This design was run with a modified .lib file in place of the original IHP SG13G2 PDK's. Gate delays, capacitances and power were changed (see the excerpt below), so these are not the results of the original IHP SG13G2. The PDK's .lef, .gds and wire RC files are unchanged.

$ cat config.mk
export PLATFORM = ihp-sg13g2
export DESIGN_NAME = button_encoder
export DESIGN_NICKNAME = d
export VERILOG_FILES = /design/src/rtl/button_encoder.sv
export SDC_FILE = /design/constraint.sdc
export NUM_CORES = 1
export LEC_CHECK = 0
export BUFFER_PORTS_ARGS = -buffer_cell sg13g2_buf_2
export CAP_MARGIN = 0
export CORE_ASPECT_RATIO = 1.25
export CORE_MARGIN = 25
export CORE_UTILIZATION = 57
export CTS_CLUSTER_DIAMETER = 60
export DETAILED_ROUTE_END_ITERATION = 10
export LIB_FILES = /design/modified/sg13g2_stdcell_typ_1p20V_25C.lib
export PLACE_DENSITY = 0.8
export SLEW_MARGIN = 10
export SYNTH_ARGS = -nofsm -noshare
export SYNTH_HDL_FRONTEND = slang
export SYNTH_SLANG_ARGS = --single-unit
$ cat constraint.sdc
create_clock -name CLK -period 1.5 [get_ports CLK]
set_clock_uncertainty 0.05 [all_clocks]
set_input_delay 0.075 -clock CLK [delete_from_list [all_inputs] [get_ports CLK]]
set_output_delay 0.075 -clock CLK [all_outputs]
set_load 0.01 [all_outputs]
$ cat src/rtl/button_encoder.sv
// rtl/button_encoder.sv - push-button front end: sync, debounce, single-press encode, chord reject
module button_encoder #(
  parameter int DEBOUNCE_CYCLES = 16
) (
  input  logic       CLK,
  input  logic       RST_N,
  input  logic [3:0] BTN,
  input  logic       ENABLE,
  output logic [1:0] IN,
  output logic       IN_VALID,
  output logic       MULTI_ERR,
  output logic [3:0] BTN_STABLE
);

  localparam int CW = ($clog2(DEBOUNCE_CYCLES) < 1) ? 1 : $clog2(DEBOUNCE_CYCLES);
  localparam logic [CW-1:0] CNT_MAX = CW'(DEBOUNCE_CYCLES - 1);

  typedef enum logic [1:0] {
    WAIT_REL = 2'd0,
    ARMED    = 2'd1,
    HELD     = 2'd2
  } state_t;

  logic [3:0]    sync1;
  logic [3:0]    sync2;
  logic [3:0]    stable_q;
  logic [CW-1:0] cnt [4];
  logic [1:0]    fill_q;
  state_t        state;
  logic [1:0]    in_q;
  logic          valid_q;
  logic          err_q;

  logic          any_set;
  logic          single_set;
  logic          multi_set;
  logic          settled;
  logic [1:0]    enc;

  always_ff @(posedge CLK or negedge RST_N) begin
    if (!RST_N) begin
      sync1  <= '0;
      sync2  <= '0;
      fill_q <= '0;
    end else begin
      sync1  <= BTN;
      sync2  <= sync1;
      fill_q <= {fill_q[0], 1'b1};
    end
  end

  // Counter only advances while the synchronised level disagrees with the accepted one
  always_ff @(posedge CLK or negedge RST_N) begin
    if (!RST_N) begin
      stable_q <= '0;
      for (int k = 0; k < 4; k++) cnt[k] <= '0;
    end else begin
      for (int k = 0; k < 4; k++) begin
        if (sync2[k] == stable_q[k]) begin
          cnt[k] <= '0;
        end else if (cnt[k] == CNT_MAX) begin
          stable_q[k] <= sync2[k];
          cnt[k]      <= '0;
        end else begin
          cnt[k] <= cnt[k] + CW'(1);
        end
      end
    end
  end

  always_comb begin
    any_set    = (stable_q != 4'b0000);
    single_set = any_set && ((stable_q & (stable_q - 4'd1)) == 4'b0000);
    multi_set  = any_set && !single_set;
    enc        = 2'd0;
    if (stable_q[1]) enc = 2'd1;
    if (stable_q[2]) enc = 2'd2;
    if (stable_q[3]) enc = 2'd3;
  end

  // A release only counts once the sync chain is primed and nothing is mid-debounce,
  // so a button held through reset cannot look released for the first few cycles.
  assign settled = fill_q[1] && (sync2 == stable_q);

  always_ff @(posedge CLK or negedge RST_N) begin
    if (!RST_N) begin
      state   <= WAIT_REL;
      in_q    <= 2'd0;
      valid_q <= 1'b0;
      err_q   <= 1'b0;
    end else begin
      valid_q <= 1'b0;
      err_q   <= 1'b0;
      case (state)
        WAIT_REL: begin
          if (!any_set && settled) state <= ARMED;
        end
        ARMED: begin
          if (multi_set) begin
            err_q <= 1'b1;
            state <= WAIT_REL;
          end else if (single_set) begin
            if (ENABLE) begin
              in_q    <= enc;
              valid_q <= 1'b1;
              state   <= HELD;
            end else begin
              state <= WAIT_REL;
            end
          end
        end
        HELD: begin
          if (!any_set) state <= ARMED;
        end
        default: state <= WAIT_REL;
      endcase
    end
  end

  assign IN         = in_q;
  assign IN_VALID   = valid_q;
  assign MULTI_ERR  = err_q;
  assign BTN_STABLE = stable_q;

endmodule

$ cat ihp-sg13g2_excerpts/config.mk
# From ihp-sg13g2/config.mk (excerpt)
# The design's config.mk overrides what is set with ?=.
export DONT_USE_CELLS += \
sg13g2_lgcp_1 \
sg13g2_sighold \
sg13g2_slgcp_1 \
sg13g2_dfrbp_2
export IO_PLACER_V ?= Metal2
export IO_PLACER_H ?= Metal3
export CORE_MARGIN ?= 17.5
export PLACE_DENSITY ?= 0.65
export MIN_ROUTING_LAYER    ?= Metal2
export MAX_ROUTING_LAYER    ?= Metal5
$ cat ihp-sg13g2_excerpts/tech.lef
# From ihp-sg13g2/lef/sg13g2_tech.lef (excerpt)
LAYER Metal2
  TYPE ROUTING ;
  DIRECTION VERTICAL ;
  PITCH 0.48 ;
  WIDTH 0.20 ;
END Metal2
LAYER Metal3
  TYPE ROUTING ;
  DIRECTION HORIZONTAL ;
  PITCH 0.42 ;
  WIDTH 0.20 ;
END Metal3
LAYER Metal4
  TYPE ROUTING ;
  DIRECTION VERTICAL ;
  PITCH 0.48 ;
  WIDTH 0.20 ;
END Metal4
LAYER Metal5
  TYPE ROUTING ;
  DIRECTION HORIZONTAL ;
  PITCH 0.42 ;
  WIDTH 0.20 ;
END Metal5
# From ihp-sg13g2/lef/sg13g2_stdcell.lef (excerpt)
SITE CoreSite
  CLASS CORE ;
  SIZE 0.48 BY 3.78 ;
END CoreSite
$ cat ihp-sg13g2_excerpts/setRC.tcl
# From ihp-sg13g2/setRC.tcl (excerpt)
# kohm/um and pF/um, for estimates until the routed wires are extracted.
set_layer_rc -layer Metal2 -resistance 2.53519E-03 -capacitance 1.69121E-04
set_layer_rc -layer Metal3 -resistance 1.54329E-03 -capacitance 1.82832E-04
set_layer_rc -layer Metal4 -resistance 6.31424E-04 -capacitance 1.66454E-04
set_layer_rc -layer Metal5 -resistance 6.84051E-04 -capacitance 8.57431E-05
set_wire_rc -signal -resistance 2.07259E-03 -capacitance 1.73072E-04
set_wire_rc -clock -resistance 2.48603E-03 -capacitance 1.44812E-04
$ cat ihp-sg13g2_excerpts/modified/cells.lib
/* modified .lib: these are not the original PDK's values */
/* An excerpt, not the whole library; the values are the modified ones that the flow read. It holds,
   for a selection of cell families, the type with the most total area after synthesis of run 1. It
   also covers part of the worst setup path after layout of run 1. Some of that path's arcs have
   their delay table, with only the index points near the path's slews and loads. Where several
   tables fit an arc's edges, the slowest sets its delay; tables that set no delay on this path are
   left out. Further tables are examples, with their first few index points only. Everything else is
   left out. */
/* /design/modified/sg13g2_stdcell_typ_1p20V_25C.lib (modified) */
library (sg13g2_stdcell_typ_1p20V_25C) {
  delay_model : table_lookup;
  capacitive_load_unit (1,pf);
  leakage_power_unit : "1pW";
  time_unit : "1ns";
  voltage_unit : "1V";
  input_threshold_pct_fall : 50;
  input_threshold_pct_rise : 50;
  nom_voltage : 1.2;
  output_threshold_pct_fall : 50;
  output_threshold_pct_rise : 50;
  slew_lower_threshold_pct_fall : 20;
  slew_lower_threshold_pct_rise : 20;
  slew_upper_threshold_pct_fall : 80;
  slew_upper_threshold_pct_rise : 80;
  power_lut_template (POWER_7x7ds1) {
    variable_1 : input_transition_time;
    variable_2 : total_output_net_capacitance;
  }
  lu_table_template (TIMING_DELAY_7x7ds1) {
    variable_1 : input_net_transition;
    variable_2 : total_output_net_capacitance;
  }
  power_lut_template (passive_POWER_7x1ds1) {
    variable_1 : input_transition_time;
  }
  cell (sg13g2_a221oi_1) {
    area : 14.5152;
    cell_leakage_power : 137.335;
    pin (Y) {
      direction : "output";
      function : "!((A1*A2)+(B1*B2)+C1)";
      max_capacitance : 0.3;
      timing () {
        related_pin : "A2";
        timing_sense : negative_unate;
        timing_type : combinational;
        when : "(A1 * !B1 * !B2 * !C1)";
        cell_fall (TIMING_DELAY_7x7ds1) {
          index_1 ("0.0186, 0.0966, 0.174");
          index_2 ("0.001, 0.0234");
          values ( \
            "0.0833559, 0.234526", \
            "0.133474, 0.290918", \
            "0.169232, 0.341373" \
          );
        }
      }
    }
    pin (A1) {
      direction : "input";
      capacitance : 0.00243257;
    }
    pin (A2) {
      direction : "input";
      capacitance : 0.00246203;
    }
    pin (B1) {
      direction : "input";
      capacitance : 0.00239811;
    }
    pin (B2) {
      direction : "input";
      capacitance : 0.00247688;
    }
    pin (C1) {
      direction : "input";
      capacitance : 0.00234184;
    }
  }
  cell (sg13g2_and2_1) {
    area : 9.072;
    cell_leakage_power : 103.208;
    pin (X) {
      direction : "output";
      function : "(A*B)";
      max_capacitance : 0.3;
      timing () {
        related_pin : "A";
        timing_sense : positive_unate;
        timing_type : combinational;
        cell_rise (TIMING_DELAY_7x7ds1) {
          index_1 ("0.0186, 0.0966");
          index_2 ("0.001, 0.0234, 0.039");
          values ( \
            "0.0934795, 0.190466, 0.252087", \
            "0.138867, 0.237225, 0.29874" \
          );
        }
      }
    }
    pin (A) {
      direction : "input";
      capacitance : 0.00223745;
    }
    pin (B) {
      direction : "input";
      capacitance : 0.00223179;
    }
  }
  cell (sg13g2_buf_1) {
    area : 7.2576;
    pin (X) {
      direction : "output";
      function : "A";
      max_capacitance : 0.3;
      timing () {
        related_pin : "A";
        timing_sense : positive_unate;
        timing_type : combinational;
        cell_rise (TIMING_DELAY_7x7ds1) {
          index_1 ("0.0186, 0.0966, 0.174");
          index_2 ("0.0234, 0.039");
          values ( \
            "0.159135, 0.21927", \
            "0.205935, 0.266167", \
            "0.235675, 0.295793" \
          );
        }
      }
    }
    pin (A) {
      direction : "input";
      capacitance : 0.00160701;
    }
  }
  cell (sg13g2_buf_16) {
    area : 45.36;
    cell_leakage_power : 1094.46;
    pin (X) {
      direction : "output";
      function : "A";
      max_capacitance : 4.8;
    }
    pin (A) {
      direction : "input";
      capacitance : 0.0121054;
    }
  }
  cell (sg13g2_dfrbpq_1) {
    area : 48.9888;
    cell_leakage_power : 408.413;
    pin (Q) {
      direction : "output";
      function : "IQ";
      max_capacitance : 0.3;
      timing () {
        related_pin : "CLK";
        timing_sense : non_unate;
        timing_type : rising_edge;
        cell_rise (TIMING_DELAY_7x7ds1) {
          index_1 ("0.0186, 0.0966, 0.174");
          index_2 ("0.001, 0.0234, 0.039");
          values ( \
            "0.24072, 0.341196, 0.407903", \
            "0.29858, 0.399941, 0.466826", \
            "0.33811, 0.439285, 0.506153" \
          );
        }
      }
    }
    pin (CLK) {
      direction : "input";
      capacitance : 0.00185569;
      internal_power () {
        rise_power (passive_POWER_7x1ds1) {
          index_1 ("0.0186, 0.0966, 0.174");
          values ( \
            "0.00983165, 0.00948784, 0.00951134" \
          );
        }
      }
    }
    pin (D) {
      direction : "input";
      capacitance : 0.000951145;
    }
    pin (RESET_B) {
      direction : "input";
      capacitance : 0.00340806;
    }
    ff (IQ,IQN) {
      clear : "RESET_B'";
      clocked_on : "CLK";
      next_state : "D";
    }
  }
  cell (sg13g2_mux2_1) {
    area : 18.144;
    cell_leakage_power : 248.802;
    pin (X) {
      direction : "output";
      function : "(!S*A0)+(S*A1)";
      max_capacitance : 0.3;
      timing () {
        related_pin : "A0";
        timing_sense : positive_unate;
        timing_type : combinational;
        cell_rise (TIMING_DELAY_7x7ds1) {
          index_1 ("0.0186, 0.0966, 0.174");
          index_2 ("0.001, 0.0234, 0.039");
          values ( \
            "0.0816506, 0.154637, 0.200513", \
            "0.118354, 0.191684, 0.23766", \
            "0.14333, 0.217583, 0.263707" \
          );
        }
      }
    }
    pin (A0) {
      direction : "input";
      capacitance : 0.0025303;
    }
    pin (A1) {
      direction : "input";
      capacitance : 0.002625;
    }
    pin (S) {
      direction : "input";
      capacitance : 0.00459578;
    }
  }
  cell (sg13g2_nand2_1) {
    area : 7.2576;
    cell_leakage_power : 86.9328;
    pin (Y) {
      direction : "output";
      function : "!(A*B)";
      max_capacitance : 0.3;
    }
    pin (A) {
      direction : "input";
      capacitance : 0.00285707;
    }
    pin (B) {
      direction : "input";
      capacitance : 0.00294834;
    }
  }
  cell (sg13g2_nand3_1) {
    area : 9.072;
    pin (Y) {
      direction : "output";
      function : "!(A*B*C)";
      max_capacitance : 0.3;
      timing () {
        related_pin : "A";
        timing_sense : negative_unate;
        timing_type : combinational;
        cell_fall (TIMING_DELAY_7x7ds1) {
          index_1 ("0.174, 0.3294");
          index_2 ("0.001, 0.0234, 0.039");
          values ( \
            "0.129306, 0.381017, 0.525139", \
            "0.1633, 0.469923, 0.628347" \
          );
        }
      }
    }
    pin (A) {
      direction : "input";
      capacitance : 0.00285097;
    }
    pin (B) {
      direction : "input";
      capacitance : 0.0029794;
    }
    pin (C) {
      direction : "input";
      capacitance : 0.00294938;
    }
  }
  cell (sg13g2_nor2_1) {
    area : 7.2576;
    cell_leakage_power : 70.485;
    pin (Y) {
      direction : "output";
      function : "!(A+B)";
      max_capacitance : 0.3;
      timing () {
        related_pin : "A";
        timing_sense : negative_unate;
        timing_type : combinational;
        cell_rise (TIMING_DELAY_7x7ds1) {
          index_1 ("0.0186, 0.0966");
          index_2 ("0.001, 0.0234");
          values ( \
            "0.0419479, 0.172917", \
            "0.0656106, 0.20404" \
          );
        }
      }
      internal_power () {
        related_pin : "B";
        rise_power (POWER_7x7ds1) {
          index_1 ("0.0186, 0.0966, 0.174");
          index_2 ("0.001, 0.0234");
          values ( \
            "0.00272673, 0.00323673", \
            "0.0026249, 0.00292754", \
            "0.002813, 0.00290054" \
          );
        }
      }
    }
    pin (A) {
      direction : "input";
      capacitance : 0.00264539;
    }
    pin (B) {
      direction : "input";
      capacitance : 0.00253958;
    }
  }
  cell (sg13g2_o21ai_1) {
    area : 9.072;
    cell_leakage_power : 64.5864;
    pin (Y) {
      direction : "output";
      function : "!((A1+A2)*B1)";
      max_capacitance : 0.3;
      timing () {
        related_pin : "A2";
        timing_sense : negative_unate;
        timing_type : combinational;
        cell_rise (TIMING_DELAY_7x7ds1) {
          index_1 ("0.0966, 0.174");
          index_2 ("0.001, 0.0234");
          values ( \
            "0.108993, 0.31247", \
            "0.134592, 0.355626" \
          );
        }
      }
    }
    pin (A1) {
      direction : "input";
      capacitance : 0.00256238;
    }
    pin (A2) {
      direction : "input";
      capacitance : 0.00253886;
    }
    pin (B1) {
      direction : "input";
      capacitance : 0.00243932;
    }
  }
  cell (sg13g2_or2_1) {
    area : 9.072;
    cell_leakage_power : 67.788;
    pin (X) {
      direction : "output";
      function : "(A+B)";
      max_capacitance : 0.3;
      timing () {
        related_pin : "A";
        timing_sense : positive_unate;
        timing_type : combinational;
        cell_rise (TIMING_DELAY_7x7ds1) {
          index_1 ("0.0186, 0.0966, 0.174");
          index_2 ("0.001, 0.0234");
          values ( \
            "0.074404, 0.16149", \
            "0.12346, 0.211237", \
            "0.155096, 0.24402" \
          );
        }
      }
    }
    pin (A) {
      direction : "input";
      capacitance : 0.00165406;
    }
    pin (B) {
      direction : "input";
      capacitance : 0.00153907;
    }
  }
  cell (sg13g2_tiehi) {
    area : 7.2576;
    cell_leakage_power : 47.0335;
    pin (L_HI) {
      direction : "output";
      function : "1";
    }
  }
  cell (sg13g2_xnor2_1) {
    area : 14.5152;
    cell_leakage_power : 202.558;
    pin (Y) {
      direction : "output";
      function : "!(A^B)";
      max_capacitance : 0.3;
      timing () {
        related_pin : "A";
        timing_sense : non_unate;
        timing_type : combinational;
        cell_rise (TIMING_DELAY_7x7ds1) {
          index_1 ("0.0186, 0.0966, 0.174");
          index_2 ("0.001, 0.0234");
          values ( \
            "0.0805062, 0.275894", \
            "0.121268, 0.323503", \
            "0.14659, 0.364623" \
          );
        }
      }
      internal_power () {
        related_pin : "B";
        rise_power (POWER_7x7ds1) {
          index_1 ("0.0186, 0.0966, 0.174");
          index_2 ("0.001, 0.0234, 0.039");
          values ( \
            "0.00882967, 0.00879298, 0.00859265", \
            "0.00845539, 0.00863038, 0.00858786", \
            "0.00846159, 0.00864586, 0.00858482" \
          );
        }
      }
    }
    pin (A) {
      direction : "input";
      capacitance : 0.00449743;
    }
    pin (B) {
      direction : "input";
      capacitance : 0.00407065;
    }
  }
}
The following results are with the modified .lib, not the original.
# --- Use of the excerpt's cells after synthesis of run 1 ---
synth_cells_by_type:
  columns: ["cell_type", "count", "area_um2"]
  rows:
  - ["dfrbpq_1", 36, 1763.6]
  - ["nor2_1", 22, 159.7]
  - ["xnor2_1", 8, 116.1]
  - ["o21ai_1", 8, 72.6]
  - ["nand2_1", 9, 65.3]
  - ["mux2_1", 3, 54.4]
  - ["nand3_1", 6, 54.4]
  - ["buf_16", 1, 45.4]
  - ["a221oi_1", 2, 29.0]
  - ["or2_1", 3, 27.2]
  - ["and2_1", 1, 9.1]
  - ["buf_1", 1, 7.3]
  - ["tiehi", 1, 7.3]
  - ["other types (11)", 28, 344.7]
  - ["total", 129, 2756.1]

# --- Cell delays on the worst setup path of the routed design of run 1 ---
# With extracted wires. A load is pins plus wire; the timer also models wire resistance, so a delay can differ from the table's value at that load.
layout_path_start:
  path_kind: "reg-to-reg"
  launch_clk_at_ns: 0.2910
layout_path_arcs:
  columns: ["cell_type", "pins", "edge_in_out", "input_wire_delay_ns", "input_transition_ns", "fanout", "output_load_pF", "cell_delay_ns", "t_out_ns"]
  rows:
  - ["dfrbpq_1", "CLK to Q", "rise to rise", 0.0000, 0.0454, 4, 0.0153, 0.3248, 0.6158]
  - ["buf_1", "A to X", "rise to rise", 0.0002, 0.1083, 8, 0.0299, 0.2354, 0.8513]
  - ["nand3_1", "A to Y", "rise to fall", 0.0004, 0.1767, 2, 0.0073, 0.2011, 1.0529]
  - ["o21ai_1", "A2 to Y", "fall to rise", 0.0000, 0.1634, 1, 0.0053, 0.1729, 1.2258]
  - ["a221oi_1", "A2 to Y", "rise to fall", 0.0000, 0.1319, 1, 0.0021, 0.1580, 1.3838]
layout_path_end:
  arrival_time_ns: 1.3838
  required_time_ns: 1.5333
  path_slack_ns: 0.1495

The following results are with the modified .lib, not the original.
==> flow_summary_export.csv, run 1 <==
group,metric,value,unit
synthesis,yosysMostFrequentCell,"dfrbpq_1",
place,placedCellCount,150,
route,antenna_left,0,
route,drt_pass1_iterations,4,
pwr,pwr-share-comb,3.9,%
floorplanning,start_util,59.3,%
global_route,grt_max_degree,9,
sta,drv_slew,0,
floorplanning,rows,20,
synthesis,netlist_instances,129,
global_route,grt_overflow_total,0,
route,wl,3790,µm
synthesis,synthesis.area,0.00276,mm²
min_path,holdCritPathClass,"in2async",
critical_path,critical_path_peak_fanout,8,
critical_path,startpoint_type,"flop",
pwr,netSwitchingFraction,12.6,%
pwr,pwr-share-clk,25.7,%
place,place_ws,0.0806,ns
pwr,p_per_area,548,mW/mm²
critical_path,crit_arrival,1.38,ns
run,maxCapViolations,0,
sta,fin_tns_setup,0,ns
critical_path,reg2reg_depth,4,
critical_path,reg2reg_to,"IN[1]",
route,drtIter0Drc,81,
pwr,power.total,0.00171,W
place,port_buffers,14,
global_route,first_global_vias,1062,
critical_path,required,1.53,ns
synthesis,syn_nets,136,
clock_tree,clkSlewWorstSetupHoldPaths,0.05,ns
route,vias_per_cell,5.99,
floorplanning,die_w,112,µm
synthesis,ys_ff_latch,36,
synthesis,yosysSeqAreaShare,64.0,%
final_layout,regArea,0.00176,mm²
floorplanning,die_h,128,µm
pwr,p_sw,0.000215,W
route,vias,1006,
status,status,"complete, no violations",
place,routabilityCongestion,0.492,
critical_path,r2r-start,"BTN_STABLE[0]",
synthesis,netlist.area_leader.share,64.0,%
sta,max_freq,740,MHz
sta,period_needed,1.35,ns
clock_tree,clk_latency,0.30,ns
clock_tree,cts_tree,"built",
synthesis,yosysWarningCount,1,
sta,setup_ws,0.149,ns
place,dp.final_hpwl,2820,µm
final_layout,antenna_cells,0,
sta,setup_viol,0,
pwr,ir_drop,5.20,mV
final_layout,nets,173,
sta,drv_fanout,0,
floorplanning,die-area,0.0143,mm²
final_layout,n_fill_cell,218,
synthesis,synth.area.top_cells,"dfrbpq_1 64%, nor2_1 5.8%, xnor2_1 4.2%",
synthesis,synthFlopType,"dfrbpq_1",
floorplanning,io_pins,15,
floorplanning,n_tap_cell,0,
final_layout,multi_input_area,889,µm²
synthesis,synth_commonest_cells,"36 x dfrbpq_1, 22 x nor2_1, 9 x nand2_1",
critical_path,crit_path_end_kind,"flop",
clock_tree,cts_made_buffers,9,
pwr,p_leak,93.2,nW
final_layout,fin_cells,168,
floorplanning,core_area,0.00464,mm²
sta,rsz0062_at_grt,"false",
final_layout,syn_to_final_growth,13.0,%
final_layout,final_util,67.1,%
global_route,grt_first_pass_wirelength,6320,µm
synthesis,synth.distinct_cells,24,
sta,slew_headroom,87.3,%
sta,hold_viol,0,
pwr,pwr-share-seq,70.4,%
critical_path,reg2reg_slack,0.15,ns
global_route,track_usage,4.17,%
final_layout,layout-drive-gt1-share,18.5,%
sta,worstMarginPinSlew,0.317,ns
synthesis,syn_avg_cell_area,21.4,µm²
synthesis,synth_top_cell_by_area,"dfrbpq_1",
clock_tree,cts-root-buf,"buf_4",
clock_tree,cts_sinks,36,
global_route,antenna_found_initial,0,
route,post_drt_wl_per_cell,22.6,µm
pwr,intPower,0.00149,W
clock_tree,ctsHtreeMaxLevel,3,
route,drc,0,
critical_path,criticalPathCategory,"reg2reg",
sta,final.period_utilization,90.0,%
clock_tree,clock_path_buffers,2,
-- per-layer routing --
layer	global-route usage (%)	vias up	routed length [µm]
Metal1	-	539	-
Metal3	5.96	15	1580
Metal5	0	-	0
Metal2	11.3	452	2120
Metal4	0.0676	0	79
-- flip-flops by register name (all words and copies together) (netlist names) --
signal	cells
MULTI_ERR	1
state	2
sync1	4
BTN_STABLE	4
cnt	16
sync2	4
IN	2
IN_VALID	1
fill_q	2
-- final cells by class --
type / count / area share [%]
timing repair buffer: 31 / 9.26
multi-input combinational: 87 / 28.5
sequential: 36 / 56.6
tie: 1 / 0.233
clock buffer: 13 / 5.36
-- logic make-up (layout without fill, tap and decap cells) --
kind of cell,count (synthesis),after routing,synth area share (%)
and+or+nand+nor,53,53,15.9
DFF,36,36,64.0
xor gates and xnor gates,16,16,8.43
AOI/OAI and AO/OA,14,14,5.20
buffers and inverters,5,44,3.49
muxes,4,4,2.70
other,1,1,0.263
-- power by group through the flow --
stage | sequential [W] | combinational, W | clock [W]
3_3_place_gp | 0.00121 | 0.0000568 | 0
2_1_floorplan | 0.00121 | 0.0000357 | 0
4_1_cts | 0.00120 | 0.0000673 | 0.000450
6_report | 0.00120 | 0.0000670 | 0.000438
3_5_place_dp | 0.00122 | 0.0000603 | 0
5_1_grt | 0.00120 | 0.0000754 | 0.000494
-- critical path, stage by stage (launching register included) --
cell and delay (ns):
dfrbpq_1 0.32, buf_1 0.24, nand3_1 0.20, o21ai_1 0.17, a221oi_1 0.16
-- metrics by stage --
step | cell area [µm²] | hold slack, ns
CTS | 3110 | 0.0342
global route | 3120 | 0.0147
finish | 3120 | 0.0354
detailed placement | 2880 | 0.159
global placement | 2880 | 0.158
floorplan | 2760 | 0.0746
-- placed cells by master (no fill, tap or decap), drive strengths merged --
master	instances
nand4	5
nor3	1
nand3b	1
and2	1
nand2	9
buf	40
a221oi	2
nand3	6
o21ai	8
xnor2	8
dfrbpq	36
nand2b	2
xor2	8
a21oi	4
nor2b	2
or2	4
mux2	4
nor2	22
dlygate4sd3	4
tiehi	1
-- what timing repair did --
action	in CTS	in global routing
endpoints found under the hold margin	4	0
endpoints found under the setup margin	0	1
gates resized for setup	0	0
hold buffers	4	0
setup buffers	0	1
-- worst max-delay path by stage --
stage	start	end	slack, ns
floorplan	BTN_STABLE[2]	state[0]	0.08
global placement	BTN_STABLE[2]	state[0]	0.20
detailed placement	BTN_STABLE[2]	state[0]	0.08
CTS	BTN_STABLE[2]	state[0]	0.05
global route	BTN_STABLE[0]	IN[1]	0.05
finish	BTN_STABLE[0]	IN[1]	0.15
Note: power is estimated with default switching activity, not from simulation.
==> run 2: changes to the inputs <==
--- a/config.mk
+++ b/config.mk
@@ -14,6 +14,8 @@
 export DETAILED_ROUTE_END_ITERATION = 10
 export LIB_FILES = /design/modified/sg13g2_stdcell_typ_1p20V_25C.lib
 export PLACE_DENSITY = 0.8
+export REMOVE_ABC_BUFFERS = 1
+export SETUP_SLACK_MARGIN = 0.05
 export SLEW_MARGIN = 10
 export SYNTH_ARGS = -nofsm -noshare
 export SYNTH_HDL_FRONTEND = slang
The following results are with the modified .lib, not the original.
==> run 2 against run 1 <==
  * Power shrank 0.38%
  * Core utilization increased by 0.23 points
  * Register-to-register slack hardly changed
  * Final cell count grew 0.60%
  * Global-route usage is 0.29 points lower
  * Clock-buffer cell count stayed put
  * Sequential share of layout area fell by 0.14 points
  * Sequential cell count did not move
  * Largest power group unchanged
  * Clock power down 1%
==> flow_summary_export.csv, run 2 (synthesis gave the netlist of run 1 again) <==
group,metric,value,unit
clock_tree,cts-root-buf,"buf_4",
final_layout,multi_input_area,889,µm²
critical_path,path_buf_inv,0,
route,wl_metal2,1990,µm
place,place_area,0.00288,mm²
sta,final.period_utilization,90.1,%
sta,fin_tns_setup,0,ns
final_layout,final_common_cell,"dfrbpq_1",
floorplanning,die-area,0.0143,mm²
sta,max_freq,740,MHz
critical_path,reg2reg_slack,0.15,ns
critical_path,criticalPathCategory,"reg2reg",
critical_path,worstPathCellList,"xnor2_1, and2_1, nand4_1, a21oi_2",
critical_path,crit_arrival,1.39,ns
sta,rsz0062_at_grt,"true",
pwr,p_leak,94.4,nW
run,maxCapViolations,0,
critical_path,reg2reg_depth,4,
min_path,holdCritPathClass,"in2async",
clock_tree,clkSlewWorstSetupHoldPaths,0.05,ns
route,drt_pass1_iterations,4,
route,metal4_length,38,µm
sta,hold_viol,0,
pwr,ir_drop,4.92,mV
final_layout,fin_area,0.00313,mm²
place,port_buffers,14,
route,antenna_left,0,
floorplanning,die_h,128,µm
final_layout,regMostFlops,"cnt",
critical_path,slowest_delay,0.30,ns
floorplanning,die_w,112,µm
global_route,first_global_vias,992,
sta,setup_viol,0,
route,drtIter0Drc,85,
place,dp.final_hpwl,2740,µm
floorplanning,start_util,59.3,%
global_route,track_usage,3.88,%
floorplanning,core_area,0.00464,mm²
critical_path,r2r-start,"BTN_STABLE[1]",
critical_path,crit_slowest_cell,"dfrbpq_1",
clock_tree,cts_tree,"built",
critical_path,crit_family,"simple AND/OR/NAND/NOR gates",
floorplanning,io_pins,15,
final_layout,n_fill_cell,206,
sta,drv_slew,0,
final_layout,layout-drive-gt1-share,19.5,%
critical_path,startpoint_type,"flop",
final_layout,final_cell_mix,"35 x dfrbpq_1, 22 x nor2_1, 20 x buf_2, 12 x buf_1",
floorplanning,rows,20,
global_route,grt_max_degree,9,
route,wl,3630,µm
sta,drv_fanout,0,
final_layout,syn_to_final_growth,13.4,%
clock_tree,clk_latency,0.29,ns
clock_tree,ctsHtreeMaxLevel,3,
final_layout,nets,174,
sta,worstMarginPinSlew,0.266,ns
pwr,p_per_area,544,mW/mm²
global_route,grt_first_pass_wirelength,5880,µm
place,routabilityCongestion,0.500,
status,status,"complete, no violations",
route,drc,0,
critical_path,crit_path_end_kind,"flop",
final_layout,antenna_cells,0,
final_layout,largest_reg_flops,16,
clock_tree,cts_sinks,36,
global_route,grt_overflow_total,0,
sta,period_needed,1.35,ns
clock_tree,cts_made_buffers,9,
clock_tree,clock_path_buffers,2,
route,vias,992,
route,post_drt_wl_per_cell,21.5,µm
critical_path,critical_path_peak_fanout,5,
global_route,antenna_found_initial,0,
critical_path,reg2reg_to,"state[0]",
floorplanning,n_tap_cell,0,
sta,slew_headroom,89.4,%
route,wl_metal3,1600,µm
final_layout,regArea,0.00177,mm²
route,vias_per_cell,5.87,
critical_path,required,1.54,ns
run 2: cell count changes in the layout (fill, tap and decap cells not counted):
| cell | previous run | this run |
|---|---|---|
| buf_2 | 19 | 20 |
| dfrbpq_1 | 36 | 35 |
| dfrbpq_2 | 0 | 1 |
run 2: worst max path at each step:
| stage | start | endpoint | slack [ns] | cells after the start |
|---|---|---|---|---|
| floorplan | BTN_STABLE[1] | state[0] | 0.06 | 4 |
| CTS | sync2[2] | state[0] | 0.09 | 4 |
| detailed placement | BTN_STABLE[1] | IN[0] | 0.11 | 5 |
| global route | BTN_STABLE[1] | state[0] | 0.03 | 4 |
| global placement | BTN_STABLE[2] | state[0] | 0.19 | 4 |
| finish | BTN_STABLE[1] | state[0] | 0.15 | 4 |
run 2: metal layers:
metal	up-vias	global-route usage (%)	share of wire [%]
Metal5	-	0	0
Metal4	0	0.0338	1.0
Metal3	12	5.93	44
Metal2	442	10.0	55
Metal1	538	-	-
run 2: area by class of cell:
type	count	area share [%]
timing repair buffer	32	9.52
clock buffer	13	5.34
tie	1	0.232
sequential	36	56.5
multi-input combinational	87	28.4
run 2: report_power, final:
part | switching, W | internal (W) | total, W
Sequential | 0.0000206 | 0.00118 | 0.00120
Combinational | 0.0000284 | 0.0000378 | 0.0000662
Clock | 0.000159 | 0.000273 | 0.000432
run 2: stage by stage:
step / utilization, % / power (W) / hold WS [ns] / instances / worst slack (ns)
after floorplan: - / 0.00125 / 0.0746 / 124 / 0.0578
after global placement: 62.0 / 0.00127 / 0.159 / 151 / 0.189
after detailed placement: 62.0 / 0.00128 / 0.159 / 151 / 0.114
after CTS: 67.0 / 0.00172 / 0.0671 / 168 / 0.0925
after global routing: 67.3 / 0.00177 / 0.0553 / 169 / 0.0304
final: 67.3 / 0.00170 / 0.0699 / 169 / 0.149
run 2: what timing repair did:
item,in CTS,in global routing
hold buffers,4,0
hold endpoints to repair,4,0
setup buffers,0,1
setup endpoints to repair,0,3
gates resized for setup,0,3
